File: config.mk
export PLATFORM = ihp-sg13g2
export DESIGN_NAME = uart_rx
export DESIGN_NICKNAME = d
export VERILOG_FILES = /design/src/rtl/uart_pkg.sv /design/src/rtl/uart_rx_sync.sv /design/src/rtl/uart_rx.sv
export SDC_FILE = /design/constraint.sdc
export NUM_CORES = 1
export LEC_CHECK = 0
export ABC_CLOCK_PERIOD_IN_PS = 1500
export BUFFER_PORTS_ARGS = -buffer_cell sg13g2_buf_4
export CORE_ASPECT_RATIO = 1.2
export CORE_MARGIN = 20
export CORE_UTILIZATION = 60
export DETAILED_ROUTE_END_ITERATION = 6
export GPL_TIMING_DRIVEN = 0
export PLACE_DENSITY = 0.81
export SYNTH_ARGS = -nofsm -noshare
export SYNTH_HDL_FRONTEND = slang
export SYNTH_SLANG_ARGS = --single-unit
File: constraint.sdc
create_clock -name clk -period 1.5 [get_ports clk]
set_input_delay 0 -clock clk [delete_from_list [all_inputs] [get_ports clk]]
set_output_delay 0 -clock clk [all_outputs]
set_load 0.03 [all_outputs]
File: src/rtl/uart_pkg.sv
// Shared UART definitions: state encodings,
// parity-mode codes and counter sizing helper.
package uart_pkg;

  typedef enum logic [4:0] {
    ST_IDLE   = 5'b00001,
    ST_START  = 5'b00010,
    ST_SHIFT  = 5'b00100,
    ST_PARITY = 5'b01000,
    ST_STOP   = 5'b10000
  } uart_state_e;

  localparam logic [1:0] PAR_NONE = 2'b00;
  localparam logic [1:0] PAR_EVEN = 2'b01;
  localparam logic [1:0] PAR_ODD  = 2'b10;

  // bits needed to hold the value v
  function automatic int clogb2(input int v);
    int r;
    r = 1;
    for (int i = 0; i < 31; i++) begin
      if (v >= (1 << i)) r = i + 1;
    end
    return r;
  endfunction

endpackage

File: src/rtl/uart_rx_sync.sv
// Two-flop synchronizer for an async input
// with a registered-history falling-edge detect.
module uart_rx_sync (
  input  logic clk,
  input  logic rst_n,
  input  logic rx,
  output logic rx_s,
  output logic fall
);

  logic s1;
  logic rx_s_d;

  // sync chain plus one-cycle history, all idle-high
  always_ff @(posedge clk) begin
    if (!rst_n) begin
      s1     <= 1'b1;
      rx_s   <= 1'b1;
      rx_s_d <= 1'b1;
    end else begin
      s1     <= rx;
      rx_s   <= s1;
      rx_s_d <= rx_s;
    end
  end

  assign fall = rx_s_d & ~rx_s;

endmodule

File: src/rtl/uart_rx.sv
// UART receiver: start detect, mid-bit sampling,
// optional parity check and stop-bit check.
module uart_rx
  import uart_pkg::*;
#(
  parameter int    CLK_FREQ  = 50_000_000,
  parameter int    BAUD_RATE = 9600,
  parameter string PARITY    = "None",
  parameter int    FRAME_WD  = 8
) (
  input  logic                clk,
  input  logic                rst_n,
  input  logic                rx,
  output logic [FRAME_WD-1:0] dout,
  output logic                rx_valid,
  output logic                parity_err,
  output logic                frame_err,
  output logic                busy
);

  localparam int BAUD_DIV = CLK_FREQ / BAUD_RATE;
  localparam int HALF     = BAUD_DIV / 2;

  localparam logic [1:0] PMODE =
    (PARITY == "None") ? PAR_NONE :
    (PARITY == "Even") ? PAR_EVEN : PAR_ODD;
  localparam bit HAS_PAR = (PMODE != PAR_NONE);

  localparam int CW = clogb2(BAUD_DIV);
  localparam int BW = clogb2(FRAME_WD);

  localparam logic [CW-1:0] HALF_M1 = CW'(HALF - 1);
  localparam logic [CW-1:0] DIV_M1  = CW'(BAUD_DIV - 1);
  localparam logic [BW-1:0] BITS_M1 = BW'(FRAME_WD - 1);

  uart_state_e         state;
  logic [CW-1:0]       baud_cnt;
  logic [BW-1:0]       bit_cnt;
  logic [FRAME_WD-1:0] data_reg;
  logic                par_bad;
  logic                rx_s;
  logic                fall;
  logic                exp_par;
  logic                wrap;

  uart_rx_sync u_sync (
    .clk   (clk),
    .rst_n (rst_n),
    .rx    (rx),
    .rx_s  (rx_s),
    .fall  (fall)
  );

  assign exp_par = (PMODE == PAR_EVEN) ? ^data_reg : ~^data_reg;
  assign wrap    = (baud_cnt == DIV_M1);
  assign busy    = (state != ST_IDLE);

  // frame FSM with baud/bit counters and registered outputs
  always_ff @(posedge clk) begin
    if (!rst_n) begin
      state      <= ST_IDLE;
      baud_cnt   <= '0;
      bit_cnt    <= '0;
      data_reg   <= '0;
      par_bad    <= 1'b0;
      dout       <= '0;
      rx_valid   <= 1'b0;
      parity_err <= 1'b0;
      frame_err  <= 1'b0;
    end else begin
      rx_valid <= 1'b0;
      unique case (state)
        ST_IDLE: begin
          if (fall) begin
            state    <= ST_START;
            baud_cnt <= '0;
          end
        end
        ST_START: begin
          if (baud_cnt == HALF_M1) begin
            baud_cnt <= '0;
            bit_cnt  <= '0;
            par_bad  <= 1'b0;
            state    <= rx_s ? ST_IDLE : ST_SHIFT;
          end else begin
            baud_cnt <= baud_cnt + 1'b1;
          end
        end
        ST_SHIFT: begin
          if (wrap) begin
            baud_cnt <= '0;
            data_reg <= {rx_s, data_reg[FRAME_WD-1:1]};
            if (bit_cnt == BITS_M1) begin
              bit_cnt <= '0;
              state   <= HAS_PAR ? ST_PARITY : ST_STOP;
            end else begin
              bit_cnt <= bit_cnt + 1'b1;
            end
          end else begin
            baud_cnt <= baud_cnt + 1'b1;
          end
        end
        ST_PARITY: begin
          if (wrap) begin
            baud_cnt <= '0;
            par_bad  <= rx_s ^ exp_par;
            state    <= ST_STOP;
          end else begin
            baud_cnt <= baud_cnt + 1'b1;
          end
        end
        ST_STOP: begin
          if (wrap) begin
            baud_cnt   <= '0;
            dout       <= data_reg;
            frame_err  <= ~rx_s;
            parity_err <= HAS_PAR ? par_bad : 1'b0;
            rx_valid   <= 1'b1;
            state      <= ST_IDLE;
          end else begin
            baud_cnt <= baud_cnt + 1'b1;
          end
        end
        default: state <= ST_IDLE;
      endcase
    end
  end

endmodule

==> summary.txt, run 1 <==
Clocking
  • Worst-Skew Late Latency: around 230 ps
  • Sink Count: 42
  • Clk slew on worst S/H paths: 40 ps
  • Worst-case clock buffer depth: 2
  • CTS tree: done
  • CTS buffer count: 9
  • H-tree levels: 3
  • Root Buffer: buf_4

Cells and area
  • N_diodes: 0
  • Commonest non-fill, non-tap cell in the layout: tiehi
  • Share of post-route cells with drive strength above 1: between 10% and 20%
  • Max reg flops: 13
  • Area growth from synthesis to final layout: 18.4%
  • Non-Filler Instances: 330
  • Most frequent cells in the layout: 42 x tiehi, 41 x dfrbpq_1, 24 x buf_4
  • Nets: 329

Outcome
  • Status: complete, no violations

Logic synthesis
  • Mapped Area: 0.00423 mm²
  • Post-synth top area share: about 49%
  • Register area share after synthesis: 48.7%
  • Number of distinct library cells after synthesis: 37
  • Yosys reg bits: 42
  • Synth area leader: dfrbpq_1
  • Top FF cell, synth: dfrbpq_1
  • Synth Area per Inst: 17.0 µm²
  • Ys Warns: 1
  • Cells after Synth: 248
  • Top cells by area, synth: dfrbpq_1 49%, mux2_1 6.9%, and2_1 4.1%, o21ai_1 4.1%, nand2_1 3.3%

Global routing
  • Busiest grt layer: Metal2
  • Global-route wire length before repair: 11.6 mm
  • Largest net degree at the start of global routing: 9
  • Metal4 Use GR: 0%
  • Metal2 usage: 17.7%
  • Global Route Usage Sum: just under 7%
  • Vias in the first global route: 1924
  • Grt total ovfl: 0
  • Metal3 global-route usage: about a tenth
  • Initial antenna violation count: 0

Place
  • Placer Congestion: 0.463
  • DP HPWL: 5.48 mm
  • Input/output buffers: 12
  • Dpl cells: slightly above 300

Floorplanning
  • Die height: between 100 and 150 µm
  • Die Area: 0.0154 mm²
  • # rows: 23
  • IO Count: 15
  • Core Footprint: ~0.0066 mm²
  • Die X: 117 µm
  • # Taps: 0
  • Initial Util: 63.7%

STA
  • Fmax: roughly 730 MHz
  • Final min period: roughly 1400 ps
  • Rel. slew slack: 87.1%
  • Fin. Hold Viols: 0
  • Final Skew: approximately 3.3 ps
  • Unrepaired setup endpoints after global routing: no
  • Slew Viols, Final: 0
  • Worst-margin pin slew: 323 ps
  • Setup Viol. Count Final: 0
  • Fin crit share: 91.8%
  • Max-fanout violation count: 0

Route
  • First drt pass iteration count: 4
  • Metal2 Routed Length: 3.78 mm
  • Antenna-violating nets left: 0
  • Vias/cell: 5.79
  • DR WL Metal3: ~3.0 mm
  • Drt drc: 0
  • Avg WL per Cell: 21.4 µm
  • Via count: ~1900
  • Initial DRC Count: between 100 and 150
  • Drt total wl: a little over 7 mm
  • Routed wl Metal4: 278 µm

Setup path
  • Slowest cell on crit path: dfrbpq_1
  • CP endpoint kind: flip-flop
  • Cell mode on critical path: buf_2
  • Largest stage delay, worst path: around 250 ps
  • Startpoint Class: flip-flop
  • CP Max Fanout: 8
  • Crit path DAT: between 1000 and 1500 ps
  • Worst-path cell chain: nor2_2 > buf_1 > mux2_2 > a22oi_1 > buf_2 > buf_2 > o21ai_1 > a221oi_1
  • CP Data Required Time: 1590 ps
  • Kind of critical path: flip-flop to flip-flop

Power and ir drop
  • Seq pwr share: 73.5%
  • Tot Pwr: 2.05 mW
  • Combinational share of power: 3.2%
  • Internal power: around 1.8 mW
  • VDD IR max: 2.27 mV
  • Clock power share: 23.4%
  • Switching share of power: 14.4%
  • Static leakage: 131 nW
  • P_sw: 0.295 mW
  • Pwr/cell area: 410 mW/mm²

Worst hold path
  • Worst hold-check path type: flip-flop to flip-flop

Run
  • # Max-Cap Violations: 0
-- synthesized netlist by cell type, drive strengths merged (5+ instances only) --
cell type and n:
nand2b 5, nand2 19, a21oi 15, and4 7, nor2 8, nor2b 6
a221oi 6, or2 6, dfrbpq 42, buf 12, and2 19, mux2 18
nand4 9, or3 5, nand3 10, o21ai 19, inv 14, and3 6
-- routing by layer --
layer | vias to the layer above | share of wire (%)
Metal5 | - | 0
Metal1 | 1038 | -
Metal2 | 822 | 53
Metal3 | 52 | 43
Metal4 | 0 | 3.9
-- metrics by stage --
| stage | utilization, % | hold WS, ps | setup TNS [ps] | setup slack [ps] | area [µm²] |
|---|---|---|---|---|---|
| 2_1_floorplan | - | 96.8 | 0 | 358 | 4530 |
| 3_3_place_gp | 70.8 | 160 | 0 | 143 | 4700 |
| 3_5_place_dp | 71.9 | 167 | -85.7 | -43.5 | 4770 |
| 4_1_cts | 75.0 | 272 | 0 | 9.67 | 4980 |
| 5_1_grt | 75.4 | 281 | 0 | 20.9 | 5000 |
| 6_report | 75.4 | 270 | 0 | 123 | 5000 |
-- layout make-up --
type,count,area [µm²]
sequential,42,2060
clock buffer,9,131
timing repair buffer,26,310
inverter,14,76.2
buffer,12,127
fill,289,1630
tie,43,312
multi-input combinational,178,1960
clock inverter,6,32.7
-- logic make-up (layout without fill, tap and decap cells) --
group | count (synthesis) | count (layout) | share of synthesized area [%]
DFF | 42 | 42 | 48.7
xor gates and xnor gates | 1 | 1 | 0.343
buffers and inverters | 26 | 67 | 4.81
other | 2 | 43 | 0.343
muxes | 18 | 18 | 7.81
and+or+nand+nor | 112 | 112 | 26.7
AOI/OAI and AO/OA | 47 | 47 | 11.3
-- worst max-delay path, delay by kind of cell (launching register included) --
family                 cells  cell delay, ps
buffers and inverters      3             410
AOI/OAI and AO/OA          3             330
DFF                        1             250
muxes                      1             170
and+or+nand+nor            1              70
-- timing repair --
item | in CTS | in global routing
gates resized for setup | 1 | 7
setup endpoints to repair | 8 | 11
pin swaps | 1 | 1
setup buffers | 1 | 1
hold endpoints to repair | 2 | 0
hold buffers | 2 | 0
-- worst paths after layout --
| check | slack, ps | endpoint | startpoint | cells after the start |
|---|---|---|---|---|
| setup / recovery | 120 | baud_cnt[12] | state[4] | 8 |
| hold / removal | 270 | u_sync.rx_s | u_sync.s1 | 1 |
| setup reg to reg | 120 | baud_cnt[12] | state[4] | 8 |
| hold reg to reg | 270 | u_sync.rx_s | u_sync.s1 | 1 |
-- power groups by stage --
stage | combinational (mW) | clock (mW) | sequential [mW]
6_report | 0.0651 | 0.479 | 1.51
5_1_grt | 0.0739 | 0.536 | 1.50
3_3_place_gp | 0.0546 | 0 | 1.53
3_5_place_dp | 0.0586 | 0 | 1.53
2_1_floorplan | 0.0415 | 0 | 1.52
4_1_cts | 0.0627 | 0.499 | 1.51
No activity file was read; power rests on OpenSTA's default activity.
==> inputs of run 2 (changes only) <==
--- a/config.mk
+++ b/config.mk
@@ -9,10 +9,11 @@
 export BUFFER_PORTS_ARGS = -buffer_cell sg13g2_buf_4
 export CORE_ASPECT_RATIO = 1.2
 export CORE_MARGIN = 20
-export CORE_UTILIZATION = 60
+export CORE_UTILIZATION = 61
+export CTS_BUF_LIST = sg13g2_buf_2
 export DETAILED_ROUTE_END_ITERATION = 6
 export GPL_TIMING_DRIVEN = 0
-export PLACE_DENSITY = 0.81
+export PLACE_DENSITY = 0.83
 export SYNTH_ARGS = -nofsm -noshare
 export SYNTH_HDL_FRONTEND = slang
 export SYNTH_SLANG_ARGS = --single-unit
==> run 2 against run 1 <==
  * Worst hold slack better by 16 ps
  * Non-clock buffer count grew 1
  * Global-route usage grew 0.33 points
  * Worst setup slack got worse by 51 ps
  * Highest routed layer unchanged
  * Sequential cell count unchanged
  * Largest power group unchanged
==> summary.txt, run 2 (synthesis gave the netlist of run 1 again) <==
Worst hold path
  • Worst hold-check path type: primary input to flip-flop (was flip-flop to flip-flop)

Route
  • Via count: 1959 (was 1912)
  • Drt drc: 0 (unchanged)
  • Antenna-violating nets left: 0 (unchanged)
  • First drt pass iteration count: 4 (unchanged)
  • Avg WL per Cell: 22.3 µm (was 21.4 µm)
  • Drt total wl: 7.38 mm (was 7.08 mm)
  • Vias/cell: 5.92 (was 5.79)
  • Initial DRC Count: 192 (was 148)

Setup path
  • Crit path DAT: 1560 ps (was 1460 ps)
  • CP Data Required Time: 1640 ps (was 1590 ps)
  • Worst r2r src: baud_cnt[4] (was state[4])
  • Worst setup path start: baud_cnt[4] (was state[4])
  • FF-to-FF path depth: 7 (was 8)
  • R2R setup slack: 70 ps (was 120 ps)
  • Worst path depth: 7 (was 8)
  • Largest stage delay, worst path: 270 ps (was 250 ps)
  • Cell mode on critical path: buf_2 (unchanged)
  • CP endpoint kind: flip-flop (unchanged)
  • Reg-to-reg endpoint: dout[3] (was baud_cnt[12])
  • Worst-path cell chain: nand4_1 > nor4_2 > nand3_1 > buf_2 > buf_2 > mux2_1 > and2_1 (was nor2_2 > buf_1 > mux2_2 > a22oi_1 > buf_2 > buf_2 > o21ai_1 > a221oi_1)
  • Kind of critical path: flip-flop to flip-flop (unchanged)
  • CP Buf/Inv Count: 2 (was 3)
  • CP top delay family: simple AND/OR/NAND/NOR gates (was buffers and inverters)
  • CP Max Fanout: 8 (unchanged)
  • Startpoint Class: flip-flop (unchanged)
  • Critical Path End: dout[3] (was baud_cnt[12])
  • Slowest cell on crit path: dfrbpq_1 (unchanged)

Floorplanning
  • Die height: 131 µm (was 132 µm)
  • # Taps: 0 (unchanged)
  • # rows: 23 (unchanged)
  • IO Count: 15 (unchanged)
  • Core Footprint: 0.00655 mm² (was 0.00664 mm²)
  • Die X: 116 µm (was 117 µm)
  • Die Area: 0.0152 mm² (was 0.0154 mm²)
  • Initial Util: 64.5% (was 63.7%)

STA
  • Setup TNS: 0 ps (unchanged)
  • Fin crit share: 95.2% (was 91.8%)
  • Worst-margin pin slew: 358 ps (was 323 ps)
  • Unrepaired setup endpoints after global routing: yes (was no)
  • Fin. Hold Viols: 0 (unchanged)
  • Fmax: 700 MHz (was 726 MHz)
  • Slew Viols, Final: 0 (unchanged)
  • Rel. slew slack: 85.7% (was 87.1%)
  • Setup Viol. Count Final: 0 (unchanged)
  • Final Skew: 12.0 ps (was 3.33 ps)
  • Final min period: 1430 ps (was 1380 ps)
  • Max-fanout violation count: 0 (unchanged)

Cells and area
  • Max reg flops: 13 (unchanged)
  • Share of post-route cells with drive strength above 1: 13.6% (was 14.2%)
  • Commonest non-fill, non-tap cell in the layout: tiehi (unchanged)
  • Area growth from synthesis to final layout: 17.2% (was 18.4%)
  • Non-Filler Instances: 331 (was 330)
  • Most frequent cells in the layout: 42 x tiehi, 41 x dfrbpq_1, 20 x inv_1 (was 42 x tiehi, 41 x dfrbpq_1, 24 x buf_4)
  • N_diodes: 0 (unchanged)
  • Nets: 330 (was 329)

Run
  • # Max-Cap Violations: 0 (unchanged)

Clocking
  • Worst-case clock buffer depth: 2 (unchanged)
  • Root Buffer: buf_2 (was buf_4)
  • CTS buffer count: 9 (unchanged)
  • CTS tree: done (unchanged)
  • Worst-Skew Late Latency: 260 ps (was 230 ps)
  • Sink Count: 42 (unchanged)
  • H-tree levels: 3 (unchanged)
  • Clk slew on worst S/H paths: 70 ps (was 40 ps)

Global routing
  • Global Route Usage Sum: 7.07% (was 6.75%)
  • Initial antenna violation count: 0 (unchanged)
  • Global-route wire length before repair: 12.1 mm (was 11.6 mm)
  • Vias in the first global route: 1931 (was 1924)
  • Largest net degree at the start of global routing: 9 (unchanged)
  • Grt total ovfl: 0 (unchanged)

Power and ir drop
  • Static leakage: 121 nW (was 131 nW)
  • Internal power: 1.64 mW (was 1.76 mW)
  • Pwr/cell area: 393 mW/mm² (was 410 mW/mm²)
  • Tot Pwr: 1.95 mW (was 2.05 mW)
  • VDD IR max: 4.73 mV (was 2.27 mV)
  • Combinational share of power: 3.4% (was 3.2%)
  • Seq pwr share: 76.9% (was 73.5%)
  • Clock power share: 19.7% (was 23.4%)
  • Switching share of power: 15.5% (was 14.4%)
  • P_sw: 0.301 mW (was 0.295 mW)

Place
  • Placer Congestion: 0.488 (was 0.463)
  • Dpl cells: 311 (unchanged)
  • DP HPWL: 5.61 mm (was 5.48 mm)
  • Input/output buffers: 12 (unchanged)

Outcome
  • Status: complete, no violations (unchanged)
[run 2: cell types whose count changed in the layout (fill, tap and decap cells not counted)]
cell / before / now
buf_4: 24 / 14
buf_2: 10 / 18
buf_1: 10 / 13
[run 2: layout make-up]
cell class / count / area (µm²)
Buffer: 12 / 127
Clock buffer: 9 / 81.6
Clock inverter: 6 / 32.7
Fill cell: 313 / 1600
Inverter: 14 / 76.2
Multi-Input combinational cell: 178 / 1960
Sequential cell: 42 / 2060
Tie cell: 43 / 312
Timing Repair Buffer: 27 / 308
[run 2: worst min-delay path by stage]
stage                     startpoint        end  slack [ps]  cells past startpoint
after floorplan                   rx  u_sync.s1         100                      1
after global placement            rx  u_sync.s1         170                      2
after detailed placement          rx  u_sync.s1         170                      2
after CTS                         rx  u_sync.s1         270                      3
after global routing              rx  u_sync.s1         260                      3
final                             rx  u_sync.s1         290                      3
[run 2: through the flow]
step	setup WS [ps]	hold WS [ps]	utilization [%]	cell area (µm²)
floorplan	358	96.8	-	4530
global placement	150	165	71.7	4700
detailed placement	-44.6	172	72.8	4770
CTS	8.75	267	75.2	4930
global route	-13.7	264	75.6	4950
finish	71.5	286	75.6	4950
[run 2: timing repair]
item                                    in CTS  in global routing
setup buffers                                1                  2
pin swaps                                    1                  3
hold buffers                                 2                  0
endpoints found under the setup margin       4                 19
gates resized for setup                      1                  5
endpoints found under the hold margin        4                  0
[run 2: per-layer routing]
| metal | vias to the layer above | track usage [%] | routed length [µm] |
|---|---|---|---|
| Metal1 | 1032 | - | - |
| Metal2 | 851 | 19.6 | 4090 |
| Metal3 | 76 | 10.0 | 2890 |
| Metal4 | 0 | 0 | 396 |
| Metal5 | - | 0 | 0 |
[run 2: worst min-delay path, stage by stage]
cell,delay (ps)
dlygate4sd3_1,360
buf_4,80
nand2b_1,70
[run 2: power by group through the flow]
stage               registers (mW)  clock network (mW)  logic (mW)
finish                        1.50               0.382      0.0667
global route                  1.49               0.431      0.0744
CTS                           1.50               0.392      0.0633
detailed placement            1.53                   0      0.0591
global placement              1.53                   0      0.0556
floorplan                     1.52                   0      0.0415
